<file path="src/rtl/lfsr_pkg.sv">
// -----------------------------------------------------------------------------
// lfsr_pkg
// Shared definitions for the lfsr_prng_burst generator:
//   - lfsr_state_e : control FSM encoding (IDLE / RUN / DONE)
//   - TAPS_4/8/16/32 : maximal-length feedback masks for the left-shifting
//     Fibonacci form used here (bit i set => state[i] feeds the XOR)
//   - SEED_DEFAULT : reset state / replacement for an all-zero seed
// -----------------------------------------------------------------------------
package lfsr_pkg;

    typedef enum logic [1:0] {
        IDLE = 2'd0,
        RUN  = 2'd1,
        DONE = 2'd2
    } lfsr_state_e;

    // Feedback masks: x^4+x^3+1, x^8+x^6+x^5+x^4+1, x^16+x^14+x^13+x^11+1,
    // x^32+x^22+x^2+x+1.
    localparam logic [3:0]  TAPS_4  = 4'hC;
    localparam logic [7:0]  TAPS_8  = 8'hB8;
    localparam logic [15:0] TAPS_16 = 16'hB400;
    localparam logic [31:0] TAPS_32 = 32'h8020_0003;

    localparam logic [15:0] SEED_DEFAULT = 16'hACE1;

endpackage

</file>
<file path="src/rtl/lfsr_step_unit.sv">
// -----------------------------------------------------------------------------
// lfsr_step_unit
// Purely combinational: advances a Fibonacci LFSR by STEPS shifts.
// One shift: fb = ^(s & TAPS); s = {s[W-2:0], fb}.
// Ports:
//   state_i [W-1:0] : current LFSR state
//   state_o [W-1:0] : state after STEPS chained shifts
// -----------------------------------------------------------------------------
module lfsr_step_unit #(
    parameter int             W     = 16,
    parameter logic [W-1:0]   TAPS  = W'(16'hB400),
    parameter int             STEPS = 1
) (
    input  logic [W-1:0] state_i,
    output logic [W-1:0] state_o
);

    logic [W-1:0] s;

    always_comb begin
        s = state_i;
        for (int i = 0; i < STEPS; i++) begin
            s = {s[W-2:0], ^(s & TAPS)};
        end
        state_o = s;
    end

endmodule

</file>
<file path="src/rtl/lfsr_prng_burst.sv">
// -----------------------------------------------------------------------------
// lfsr_prng_burst
// Parametrised Fibonacci LFSR word generator with seed load (zero-seed
// guard), finite-burst / free-run modes and a valid/ready output port.
//
// Optional feature macro: LFSR_WRAP_DET_EN
//   defined   : seq_wrap is a sticky flag raised when a generated state equals
//               the state captured at the last seed load (DEFAULT_SEED after
//               reset); cleared by the next honoured seed_load or reset.
//   undefined : seq_wrap is tied low.
//
// Ports:
//   clk          : clock, rising edge
//   rst          : asynchronous active-low reset
//   block_enable : generation enable (low pauses, pending word is held)
//   seed_load    : load seed (IDLE only), seed [W-1:0]
//   start        : begin run (IDLE only), burst_len [CNT_W-1:0] sampled here,
//                  0 = free-run
//   abort        : end run, back to IDLE next cycle, no done pulse
//   out_rand     : random word [OUT_W-1:0], out_valid / out_ready handshake
//   busy         : high in RUN
//   done         : one-cycle pulse after the last word of a finite burst
//   seq_wrap     : sticky period-complete flag
//   dbg_state    : current FSM state
//
// Handshake: a word transfers on a rising edge where out_valid && out_ready.
// While out_valid is high and out_ready is low, out_rand is held stable and
// the LFSR does not advance; a new word may be produced in the same cycle the
// previous one is accepted, giving one word per cycle.
// -----------------------------------------------------------------------------
module lfsr_prng_burst
    import lfsr_pkg::*;
#(
    parameter int           W            = 16,
    parameter int           OUT_W        = 8,
    parameter logic [W-1:0] TAPS         = W'(TAPS_16),
    parameter int           STEPS        = 1,
    parameter logic [W-1:0] DEFAULT_SEED = W'(SEED_DEFAULT),
    parameter int           CNT_W        = 16
) (
    input  logic             clk,
    input  logic             rst,
    input  logic             block_enable,
    input  logic             seed_load,
    input  logic [W-1:0]     seed,
    input  logic             start,
    input  logic [CNT_W-1:0] burst_len,
    input  logic             abort,
    output logic [OUT_W-1:0] out_rand,
    output logic             out_valid,
    input  logic             out_ready,
    output logic             busy,
    output logic             done,
    output logic             seq_wrap,
    output lfsr_state_e      dbg_state
);

    lfsr_state_e      fsm_q,    fsm_d;
    logic [W-1:0]     state_q,  state_d;
    logic [OUT_W-1:0] rand_q,   rand_d;
    logic             valid_q,  valid_d;
    logic [CNT_W-1:0] issued_q, issued_d;
    logic [CNT_W-1:0] blen_q,   blen_d;

    logic [W-1:0]     step_out;
    logic [W-1:0]     loaded_seed;
    logic             load_ok;
    logic             slot_free;
    logic             words_left;
    logic             gen_ev;
    logic             burst_end;

    lfsr_step_unit #(
        .W     (W),
        .TAPS  (TAPS),
        .STEPS (STEPS)
    ) u_step (
        .state_i (state_q),
        .state_o (step_out)
    );

    // An all-zero state would lock the LFSR, so it is never loaded.
    assign loaded_seed = (seed == '0) ? DEFAULT_SEED : seed;
    assign load_ok     = (fsm_q == IDLE) && seed_load;

    // Output slot can take a new word if empty or being drained this cycle.
    assign slot_free  = !valid_q || out_ready;
    assign words_left = (blen_q == '0) || (issued_q < blen_q);
    assign gen_ev     = (fsm_q == RUN) && !abort && block_enable &&
                        slot_free && words_left;
    // Finite burst is complete once all words are issued and none is pending.
    assign burst_end  = (blen_q != '0) && (issued_q == blen_q) && slot_free;

    always_comb begin
        fsm_d    = fsm_q;
        state_d  = state_q;
        rand_d   = rand_q;
        valid_d  = valid_q;
        issued_d = issued_q;
        blen_d   = blen_q;

        case (fsm_q)
            IDLE: begin
                if (load_ok) begin
                    state_d = loaded_seed;
                end
                if (start) begin
                    blen_d   = burst_len;
                    issued_d = '0;
                    fsm_d    = RUN;
                end
            end

            RUN: begin
                if (abort) begin
                    valid_d = 1'b0;
                    fsm_d   = IDLE;
                end else begin
                    if (gen_ev) begin
                        state_d  = step_out;
                        rand_d   = step_out[OUT_W-1:0];
                        valid_d  = 1'b1;
                        // Saturate so a long free run never wraps the count.
                        issued_d = (issued_q == {CNT_W{1'b1}}) ? issued_q
                                                               : issued_q + CNT_W'(1);
                    end else if (valid_q && out_ready) begin
                        valid_d = 1'b0;
                    end
                    if (burst_end) begin
                        fsm_d = DONE;
                    end
                end
            end

            DONE: begin
                fsm_d = IDLE;
            end

            default: begin
                fsm_d   = IDLE;
                valid_d = 1'b0;
            end
        endcase
    end

    always_ff @(posedge clk or negedge rst) begin
        if (!rst) begin
            fsm_q    <= IDLE;
            state_q  <= DEFAULT_SEED;
            rand_q   <= '0;
            valid_q  <= 1'b0;
            issued_q <= '0;
            blen_q   <= '0;
        end else begin
            fsm_q    <= fsm_d;
            state_q  <= state_d;
            rand_q   <= rand_d;
            valid_q  <= valid_d;
            issued_q <= issued_d;
            blen_q   <= blen_d;
        end
    end

`ifdef LFSR_WRAP_DET_EN
    logic [W-1:0] ref_q;
    logic         wrap_q;

    always_ff @(posedge clk or negedge rst) begin
        if (!rst) begin
            ref_q  <= DEFAULT_SEED;
            wrap_q <= 1'b0;
        end else if (load_ok) begin
            ref_q  <= loaded_seed;
            wrap_q <= 1'b0;
        end else if (gen_ev && (step_out == ref_q)) begin
            wrap_q <= 1'b1;
        end
    end

    assign seq_wrap = wrap_q;
`else
    assign seq_wrap = 1'b0;
`endif

    assign out_rand  = rand_q;
    assign out_valid = valid_q;
    assign busy      = (fsm_q == RUN);
    assign done      = (fsm_q == DONE);
    assign dbg_state = fsm_q;

endmodule

</file>
<file path="config.mk">
export PLATFORM = ihp-sg13g2
export DESIGN_NAME = lfsr_prng_burst
export DESIGN_NICKNAME = d
export VERILOG_FILES = /design/src/rtl/lfsr_pkg.sv /design/src/rtl/lfsr_step_unit.sv /design/src/rtl/lfsr_prng_burst.sv
export SDC_FILE = /design/constraint.sdc
export NUM_CORES = 1
export LEC_CHECK = 0
export BUFFER_PORTS_ARGS = -buffer_cell sg13g2_buf_2
export CAP_MARGIN = 40
export CORE_AREA = 18 18 141 144
export DETAILED_ROUTE_END_ITERATION = 7
export DIE_AREA = 0 0 159 162
export PLACE_DENSITY = 0.66
export SLEW_MARGIN = 20
export SYNTH_ARGS = -nofsm -noshare
export SYNTH_HDL_FRONTEND = slang
export SYNTH_HIERARCHICAL = 1
export SYNTH_SLANG_ARGS = --single-unit
</file>
<file path="constraint.sdc">
create_clock -name clk -period 1.7 [get_ports clk]
set_input_delay 0.34 -clock clk [delete_from_list [all_inputs] [get_ports clk]]
set_output_delay 0.34 -clock clk [all_outputs]
set_load 0.02 [all_outputs]
</file>
==> run_results.csv, run 1 <==
group,metric,value,unit
status,outcome,"complete, but fails checks",
status,failed_checks,"fanout limit",
worst_setup_path,critPathCaptureType,"flip-flop",
layout,insertedDiodeCount,0,
floorplan,core,15300,sq um
floorplan,fp.dieW,159,um
synthesis,synth_cells,339,
routing,routedWlPerCell,24.7,um
global_route,antenna_found_initial,0,
worst_setup_path,r2r_slack,0.08,ns
timing,fin_crit,1.62,ns
synthesis,netlist_area,5890,sq um
global_route,grt_max_degree,17,
cts,cts_max_level,4,
timing,final-hold-violation-count,0,
routing,vias_per_cell,6.03,
synthesis,synth.most_common_cell,"dfrbpq_1",
layout,areaGrowthSynthToFinish,18.0,%
floorplan,tap_cells,0,
cts,path_clk_slew,0.03,ns
cts,numCtsBuffers,17,
timing,slew_violations,0,
worst_setup_path,r2r_start,"issued_q[1]$_DFFE_PN0P_",
place,gp_congestion,0.543,
worst_setup_path,cp_max_fo,6,
timing,fin_ws,0.0806,ns
global_route,grt_pass1_vias,2813,
min_path,hp-class,"in -> async",
global_route,grt_pass1_wl,17500,um
timing,tightest_slew,0.280,ns
place,dpl.hpwl,8390,um
synthesis,seq_area_frac_synth,49.1,%
synthesis,synth_top_area_share,49.1,%
routing,antenna_left,0,
worst_setup_path,crit_type,"reg -> reg",
worst_setup_path,start_kind,"flip-flop",
layout,final_layout_size_suffix_gt1_share,22.3,%
power,ir_drop,14700,uV
routing,first_pass_iters,4,
cts,clock-sinks,59,
floorplan,die_h,162,um
routing,routed_wirelength,10600,um
layout,nNetsFinal,466,
power,leakagePower,564,nW
worst_setup_path,r2r_cells,9,
synthesis,syn_nets,378,
floorplan,floorplan.initialDensity,38.6,%
place,portBuffers,51,
cts,cts.hold.buffers_added,0,
cts,clk-insertion-delay-late,0.33,ns
routing,vias,2594,
synthesis,synth_flop_cell,"dfrbpq_1",
cts,tritoncts,"done",
floorplan,io-pin-count,53,
synthesis,yosys_warnings,4,
floorplan,num_rows,33,
place,pre_cts_slack,0.00487,ns
timing,slew_headroom,88.8,%
power,power.total,0.00471,W
timing,drv_fanout,1,
synthesis,ys_types,34,
floorplan,die_area,25800,sq um
worst_setup_path,arrival,1.83,ns
timing,maxClockFrequency,0.617,GHz
worst_setup_path,r2r-end,"issued_q[1]$_DFFE_PN0P_",
routing,drc,0,
global_route,grt.total_usage,5.95,%
synthesis,synthTopCellsByArea,"dfrbpq_1 (49%), mux2_1 (14%), o21ai_1 (4.9%)",
worst_setup_path,worstPathRequired,1.91,ns
synthesis,yosys.area.top_type,"dfrbpq_1",
synthesis,synth_top_cells_by_count,"dfrbpq_1 (59), mux2_1 (47), o21ai_1 (32)",
routing,drtIter0Drc,121,
cts,clockBufferDepth,2,
timing,finClkSkew,0.00228,ns
timing,rsz0062_at_grt,"true",
timing,setup-violations-final,0,
synthesis,postSynthAreaPerCell,17.4,sq um
power,powerDensity,678,nW/um^2
cts,cts-root-buf,"buf_4",
synthesis,yosys_register_bits,59,
timing,finalCritPeriodShare,95.3,%
flow_run,drv_cap,0,
global_route,gr-total-overflow,0,
[registers in the layout, indices dropped and copies added (netlist names)]
signal,cells
state_q,16
dbg_state,2
blen_q,16
out_valid,1
out_rand,8
issued_q,16
[power breakdown]
part / switching (W) / internal (W)
clock: 0.000385 / 0.000716
combinational: 0.000432 / 0.000547
sequential: 0.000199 / 0.00243
total: 0.00102 / 0.00369
[routing by layer]
metal	track usage, %	wire length (um)
Metal2	14.0	5260
Metal3	10.3	5170
Metal4	0	186
Metal5	0	5
[worst max-delay path, cell delays in order (launching register included)]
cell and delay [ns]:
dfrbpq_2 0.21, and3_2 0.16, and4_2 0.19, and3_2 0.17, and4_2 0.19, nand3_1 0.13, a21o_2 0.19, buf_1 0.11
a22oi_1 0.09, o21ai_1 0.05
[worst max path at each step]
stage                                   from                       to  slack [ns]  cells after the start
finish               issued_q[1]$_DFFE_PN0P_  issued_q[1]$_DFFE_PN0P_        0.08                      9
global route        issued_q[12]$_DFFE_PN0P_  out_rand[1]$_DFFE_PN0P_      -0.007                     10
CTS                  issued_q[0]$_DFFE_PN0P_  issued_q[1]$_DFFE_PN0P_        0.03                      9
detailed placement   issued_q[1]$_DFFE_PN0P_  issued_q[1]$_DFFE_PN0P_       0.005                      9
global placement     issued_q[1]$_DFFE_PN0P_  issued_q[1]$_DFFE_PN0P_        0.03                      9
floorplan            issued_q[0]$_DFFE_PN0P_  issued_q[1]$_DFFE_PN0P_        0.12                      9
[repair_timing]
action	CTS	global route
setup endpoints to repair	3	22
pin swaps	0	4
setup buffers	0	5
resized for setup	2	9
[per-stage QoR]
stage / TNS (ns) / utilization, % / hold WS [ns] / instances / area, sq um
after floorplan: 0 / - / 0.289 / 339 / 5890
after global placement: 0 / 42.3 / 0.288 / 403 / 6460
after detailed placement: 0 / 42.3 / 0.299 / 403 / 6460
after CTS: 0 / 45.1 / 0.188 / 425 / 6880
after global routing: -0.0177 / 45.5 / 0.172 / 430 / 6950
final: 0 / 45.5 / 0.200 / 430 / 6950
[layout make-up]
| type | instances | area [sq um] |
|---|---|---|
| Clock inverter | 5 | 27.2 |
| Clock buffer | 17 | 392 |
| Inverter | 25 | 136 |
| Multi-Input combinational cell | 230 | 2660 |
| Sequential cell | 59 | 2900 |
| Timing Repair Buffer | 93 | 822 |
| Tie cell | 1 | 7.26 |
| Fill cell | 894 | 8320 |
[logic make-up (layout without fill, tap and decap cells)]
kind of cell,Yosys count,after routing,synth area share [%]
mux,47,47,14.5
simple gates,114,114,18.5
compound gates,62,62,10.3
flops,59,59,49.1
buf+inv,49,140,5.76
xor+xnor,7,7,1.73
other cells,1,1,0.123
[layout by cell type (no fill, tap or decap), drive strengths merged]
cell type    n
a21oi       19
and2         8
nand3        4
buf        110
o21ai       32
nor4        12
and3         4
a22oi        5
xnor2        3
nor3         2
nor2b       20
tielo        1
nand2b      25
nand2       19
a221oi       3
xor2         4
nand4        6
inv         30
and4         3
or3          1
a21o         3
mux2        47
nor2         9
nand3b       1
dfrbpq      59
Note: power is estimated with default switching activity, not from simulation.
==> run 2, diff against run 1 <==
Settings changed: ABC_AREA set to 1, CORE_AREA 18 18 141 144 to 18 18 145 148, DIE_AREA 0 0 159 162 to 0 0 163 166.
==> run 2 against run 1 <==
Against the previous run: the flow still finishes with violations (fanout limit); clock skew up 0.0018 ns; first-iteration DRC count is 22% lower; clock power about the same; area after synthesis rose by 6.4%; via count grew 19%; cell area grew 4.9%; flip-flop and latch count is the same; core utilization shrank 0.75 points; sequential power fell by 5%.
==> run_results.csv, run 2 <==
group,metric,value,unit
global_route,gr-total-overflow,0,
synthesis,synth_top_cells_by_count,"nand2_1 (73), dfrbpq_1 (59), inv_1 (57)",
routing,routedWlPerCell,21.1,um
routing,wl_metal4,214,um
cts,tritoncts,"done",
floorplan,fp.dieW,163,um
floorplan,die_h,166,um
layout,final_layout_size_suffix_gt1_share,19.4,%
timing,slew_violations,0,
timing,fin_crit,1.59,ns
layout,reg_top3,"blen_q: 16 flops, issued_q: 16 flops, state_q: 16 flops",
floorplan,core,16300,sq um
synthesis,ys_types,29,
layout,design_area,7290,sq um
synthesis,yosys_register_bits,59,
worst_setup_path,worstPathRequired,1.91,ns
synthesis,synth_xor_xnor_area_share,1.39,%
worst_setup_path,crit_type,"reg -> reg",
status,failed_checks,"fanout limit",
cts,clockBufferDepth,2,
floorplan,floorplan.initialDensity,38.5,%
synthesis,synth_compound_area_share,10.1,%
timing,slew_headroom,88.4,%
layout,final_cells,541,
synthesis,postSynthAreaPerCell,13.9,sq um
synthesis,yosys_warnings,4,
cts,clock-sinks,59,
synthesis,synth_flop_cell,"dfrbpq_1",
worst_setup_path,arrival,1.80,ns
synthesis,synthTopCellsByArea,"dfrbpq_1 (46%), nand2_1 (8.5%), nor2_1 (6.3%)",
layout,final_common_cell,"nand2_1",
flow_run,drv_cap,0,
synthesis,synth.most_common_cell,"nand2_1",
layout,nFillCells,1030,
global_route,antenna_found_initial,0,
floorplan,tap_cells,0,
worst_setup_path,cp_max_fo,8,
place,portBuffers,51,
place,dp_cells,510,
routing,drtIter0Drc,94,
place,dpl.hpwl,9070,um
layout,mostFrequentLayoutCells,"nand2_1 (73), inv_1 (62), buf_2 (58)",
timing,setup-violations-final,0,
synthesis,synth.mux.area_fraction,2.03,%
global_route,grt.total_usage,5.97,%
floorplan,num_rows,34,
global_route,grt_pass1_wl,18900,um
synthesis,synth_comb_area_leader,"simple AND/OR/NAND/NOR gates",
synthesis,synth_top_area_share,46.1,%
synthesis,synth-simple-area-share,29.5,%
synthesis,synth_cells,450,
cts,cts.hold.buffers_added,0,
cts,clk-insertion-delay-late,0.33,ns
layout,nNetsFinal,577,
synthesis,yosys.area.top_type,"dfrbpq_1",
cts,path_clk_slew,0.03,ns
layout,areaGrowthSynthToFinish,16.3,%
routing,antenna_left,0,
cts,cts-root-buf,"buf_4",
global_route,grt_pass1_vias,3205,
routing,vias_per_cell,5.69,
timing,finalCritPeriodShare,93.4,%
place,placed_area,6780,sq um
worst_setup_path,start_kind,"flip-flop",
synthesis,netlist_area,6270,sq um
timing,maxClockFrequency,0.630,GHz
timing,drv_fanout,1,
timing,finClkSkew,0.00408,ns
timing,rsz0062_at_grt,"true",
worst_setup_path,critPathCaptureType,"flip-flop",
floorplan,io-pin-count,53,
synthesis,seq_area_frac_synth,46.1,%
place,gp_congestion,0.499,
routing,wl_metal2,6260,um
power,leakagePower,590,nW
status,outcome,"complete, but fails checks",
routing,drc,0,
layout,insertedDiodeCount,0,
routing,routed_wirelength,11400,um
cts,numCtsBuffers,17,
synthesis,syn_nets,489,
routing,wl_metal3,4930,um
power,ir_drop,5570,uV
routing,vias,3077,
cts,cts_max_level,4,
timing,tightest_slew,0.290,ns
timing,final-hold-violation-count,0,
floorplan,die_area,27100,sq um
routing,first_pass_iters,4,
global_route,grt_max_degree,17,
power,powerDensity,624,nW/um^2
min_path,hp-class,"in -> reg",
run 2: per-stage QoR:
step                total power, W  utilization (%)  setup TNS [ns]  setup WS (ns)  hold slack [ns]
floorplan                  0.00316                -               0          0.215            0.265
global placement           0.00340             41.6               0         0.0829            0.278
detailed placement         0.00343             41.6               0         0.0545            0.281
CTS                        0.00457             44.2               0         0.0356            0.174
global route               0.00480             44.7        -0.00167       -0.00167            0.165
finish                     0.00455             44.7               0          0.112            0.193
run 2: path summary, 6_finish.rpt:
check / from / endpoint / slack [ns] / cells past startpoint
min reg2reg: state_q[5]$_DFFE_PN1P_ / state_q[5]$_DFFE_PN1P_ / 0.29 / 2
max reg2reg: issued_q[2]$_DFFE_PN0P_ / issued_q[2]$_DFFE_PN0P_ / 0.11 / 11
max in group asynchronous: rst / state_q[8]$_DFFE_PN0P_ / 1.01 / 3
max: issued_q[2]$_DFFE_PN0P_ / issued_q[2]$_DFFE_PN0P_ / 0.11 / 11
min: burst_len[10] / blen_q[10]$_DFFE_PN0P_ / 0.19 / 3
min in group asynchronous: rst / blen_q[13]$_DFFE_PN0P_ / 0.23 / 1
run 2: logic make-up after synthesis:
kind of cell / count (synthesis)
flops: 59
compound gates: 67
mux: 7
buf+inv: 94
simple gates: 216
other cells: 1
xor+xnor: 6
run 2: critical path, cell delays in order, from the launching register on:
cell and delay, ns:
dfrbpq_2 0.21, nand3_1 0.13, nor2_2 0.10, nand4_1 0.16, nor3_2 0.12, nand4_1 0.13, nor3_1 0.10, nand3_1 0.12
buf_4 0.12, buf_1 0.14, nand4_1 0.07, nand2_1 0.07
run 2: report_power, final:
group          internal [W]  switching (W)
combinational      0.000400       0.000514
sequential          0.00236       0.000153
clock              0.000716       0.000408
total               0.00347        0.00107
run 2: area by class of cell:
class                      instances  area (sq um)  area share, %
sequential                        59          2900           39.8
multi-input combinational        296          2700           37.0
timing repair buffer             105           947           13.0
clock buffer                      17           392           5.38
inverter                          58           318           4.36
clock inverter                     5          27.2          0.374
tie                                1          7.26         0.0996
run 2: per-layer routing:
metal   GRT usage (%)  vias to the layer above  share of wire (%)
Metal1              -                     1692                  -
Metal2           14.7                     1349                 55
Metal3           9.65                       36                 43
Metal4              0                        0                1.9
Metal5              0                        -                  0
run 2: what timing repair did:
item                                    in CTS  in global routing
gates resized for setup                      0                 10
setup buffers                                0                  9
endpoints found under the setup margin       0                 37
==> run 3, diff against run 2 <==
Settings changed: RECOVER_POWER set to 100.
==> run 3 against run 2 <==
Against the previous run: critical path depth unchanged; largest power group unchanged; flip-flop and latch count unchanged; global-route usage unchanged; the flow still finishes with violations (fanout limit).
==> run_results.csv, run 3 (synthesized netlist as in run 2, its figures left out) <==
group,metric,value,unit
global_route,antenna_found_initial,0,
power,combPwrFrac,19.7,%
layout,multi_input_area,2700,sq um
layout,design_area,7260,sq um
power,power.total,0.00453,W
layout,nNetsFinal,577,
layout,final_layout_size_suffix_gt1_share,16.5,%
layout,mostFrequentLayoutCells,"nand2_1 (73), inv_1 (62), buf_1 (57)",
floorplan,core,16300,sq um
global_route,grt_pass1_wl,18900,um
place,portBuffers,51,
global_route,grt_max_degree,17,
cts,path_clk_slew,0.03,ns
status,outcome,"complete, but fails checks",
routing,routedWlPerCell,21.1,um
place,dpl.hpwl,9070,um
global_route,grt_pass1_vias,3205,
power,ir_drop,5530,uV
cts,numCtsBuffers,17,
timing,hold_ws,0.191,ns
routing,wl_metal4,157,um
place,placed_area,6780,sq um
routing,drc,0,
floorplan,die_h,166,um
layout,fin_util,44.6,%
worst_setup_path,crit_type,"reg -> reg",
power,leakagePower,590,nW
power,swShare,23.7,%
routing,vias,3070,
cts,cts-root-buf,"buf_4",
cts,tritoncts,"done",
global_route,gr-total-overflow,0,
place,pre_cts_slack,0.0545,ns
timing,rsz0062_at_grt,"true",
cts,cts_max_level,4,
worst_setup_path,crit_start,"issued_q[2]$_DFFE_PN0P_",
cts,clockBufferDepth,2,
floorplan,num_rows,34,
min_path,hp-class,"in -> reg",
timing,setup-violations-final,0,
routing,vias_per_cell,5.67,
timing,final-hold-violation-count,0,
timing,slew_headroom,88.4,%
worst_setup_path,r2r_start,"issued_q[2]$_DFFE_PN0P_",
power,seqPwrFrac,55.4,%
routing,antenna_left,0,
routing,wl_metal2,6320,um
floorplan,tap_cells,0,
routing,routed_wirelength,11400,um
timing,finClkSkew,0.00439,ns
global_route,grt.total_usage,5.97,%
status,failed_checks,"fanout limit",
timing,drv_fanout,1,
place,gp_congestion,0.499,
power,intPower,0.00345,W
cts,clock-sinks,59,
layout,areaGrowthSynthToFinish,15.8,%
timing,fin_ws,0.119,ns
flow_run,drv_cap,0,
layout,final_common_cell,"nand2_1",
floorplan,io-pin-count,53,
routing,wl_metal3,4930,um
floorplan,floorplan.initialDensity,38.5,%
timing,slew_violations,0,
layout,insertedDiodeCount,0,
timing,maxClockFrequency,0.632,GHz
worst_setup_path,start_kind,"flip-flop",
routing,drtIter0Drc,120,
power,power_frac_clock,24.9,%
power,powerDensity,624,nW/um^2
routing,first_pass_iters,4,
timing,fin_crit,1.58,ns
power,p_sw,0.00108,W
worst_setup_path,worstPathRequired,1.91,ns
worst_setup_path,cp_max_fo,8,
timing,tightest_slew,0.292,ns
floorplan,fp.dieW,163,um
cts,clk-insertion-delay-late,0.33,ns
layout,reg_top3,"blen_q: 16 flops, issued_q: 16 flops, state_q: 16 flops",
timing,finalCritPeriodShare,93.0,%
worst_setup_path,arrival,1.79,ns
worst_setup_path,critPathCaptureType,"flip-flop",
layout,regArea,2900,sq um
min_path,hold_start,"burst_len[10]",
floorplan,die_area,27100,sq um
layout,nFillCells,1037,
## run 3: cell type report
class	instances	share of cell area, %
flip-flops and latches	59	39.9
repair buffers	105	12.6
multi-input cells	296	37.2
clock inverters	5	0.375
clock buffers	17	5.40
inverters	58	4.38
tie cells	1	0.100
## run 3: final timing paths
check / slack [ns] / endpoint / cells after the start
worst min register to register: 0.29 / state_q[5]$_DFFE_PN1P_ / 2
max in group asynchronous: 0.87 / blen_q[3]$_DFFE_PN0P_ / 3
worst max register to register: 0.12 / issued_q[2]$_DFFE_PN0P_ / 11
min in group asynchronous: 0.28 / blen_q[13]$_DFFE_PN0P_ / 1
worst min-delay path: 0.19 / blen_q[10]$_DFFE_PN0P_ / 3
worst max-delay path: 0.12 / issued_q[2]$_DFFE_PN0P_ / 11
## run 3: critical path, cell delays in order (launching register included)
cell	delay [ns]
dfrbpq_2	0.21
nand3_1	0.13
nor2_2	0.10
nand4_1	0.16
nor3_2	0.12
nand4_1	0.13
nor3_1	0.10
nand3_1	0.12
buf_4	0.12
buf_1	0.14
nand4_1	0.07
nand2_1	0.07
## run 3: power by group through the flow
stage               Clock, W  Combinational (W)  Sequential (W)
finish               0.00113           0.000892         0.00251
global placement           0           0.000877         0.00252
global route         0.00122            0.00102         0.00255
floorplan                  0           0.000624         0.00254
CTS                  0.00115           0.000901         0.00252
detailed placement         0           0.000898         0.00253
## run 3: metrics by stage
stage                     instances  TNS (ns)
after floorplan                 450         0
after global placement          510         0
after detailed placement        510         0
after CTS                       532         0
after global routing            541  -0.00167
final                           541         0
## run 3: timing repair
item / CTS / global route
hold endpoints to repair: 0 / 0
endpoints found under the setup margin: 0 / 37
hold buffers: 0 / 0
resized for setup: 0 / 10
setup buffers: 0 / 9
## run 3: per-layer routing
| metal | share of wire (%) | track usage [%] | up-vias |
|---|---|---|---|
| Metal1 | - | - | 1692 |
| Metal2 | 55 | 14.7 | 1347 |
| Metal3 | 43 | 9.65 | 31 |
| Metal4 | 1.4 | 0 | 0 |
| Metal5 | 0 | 0 | - |
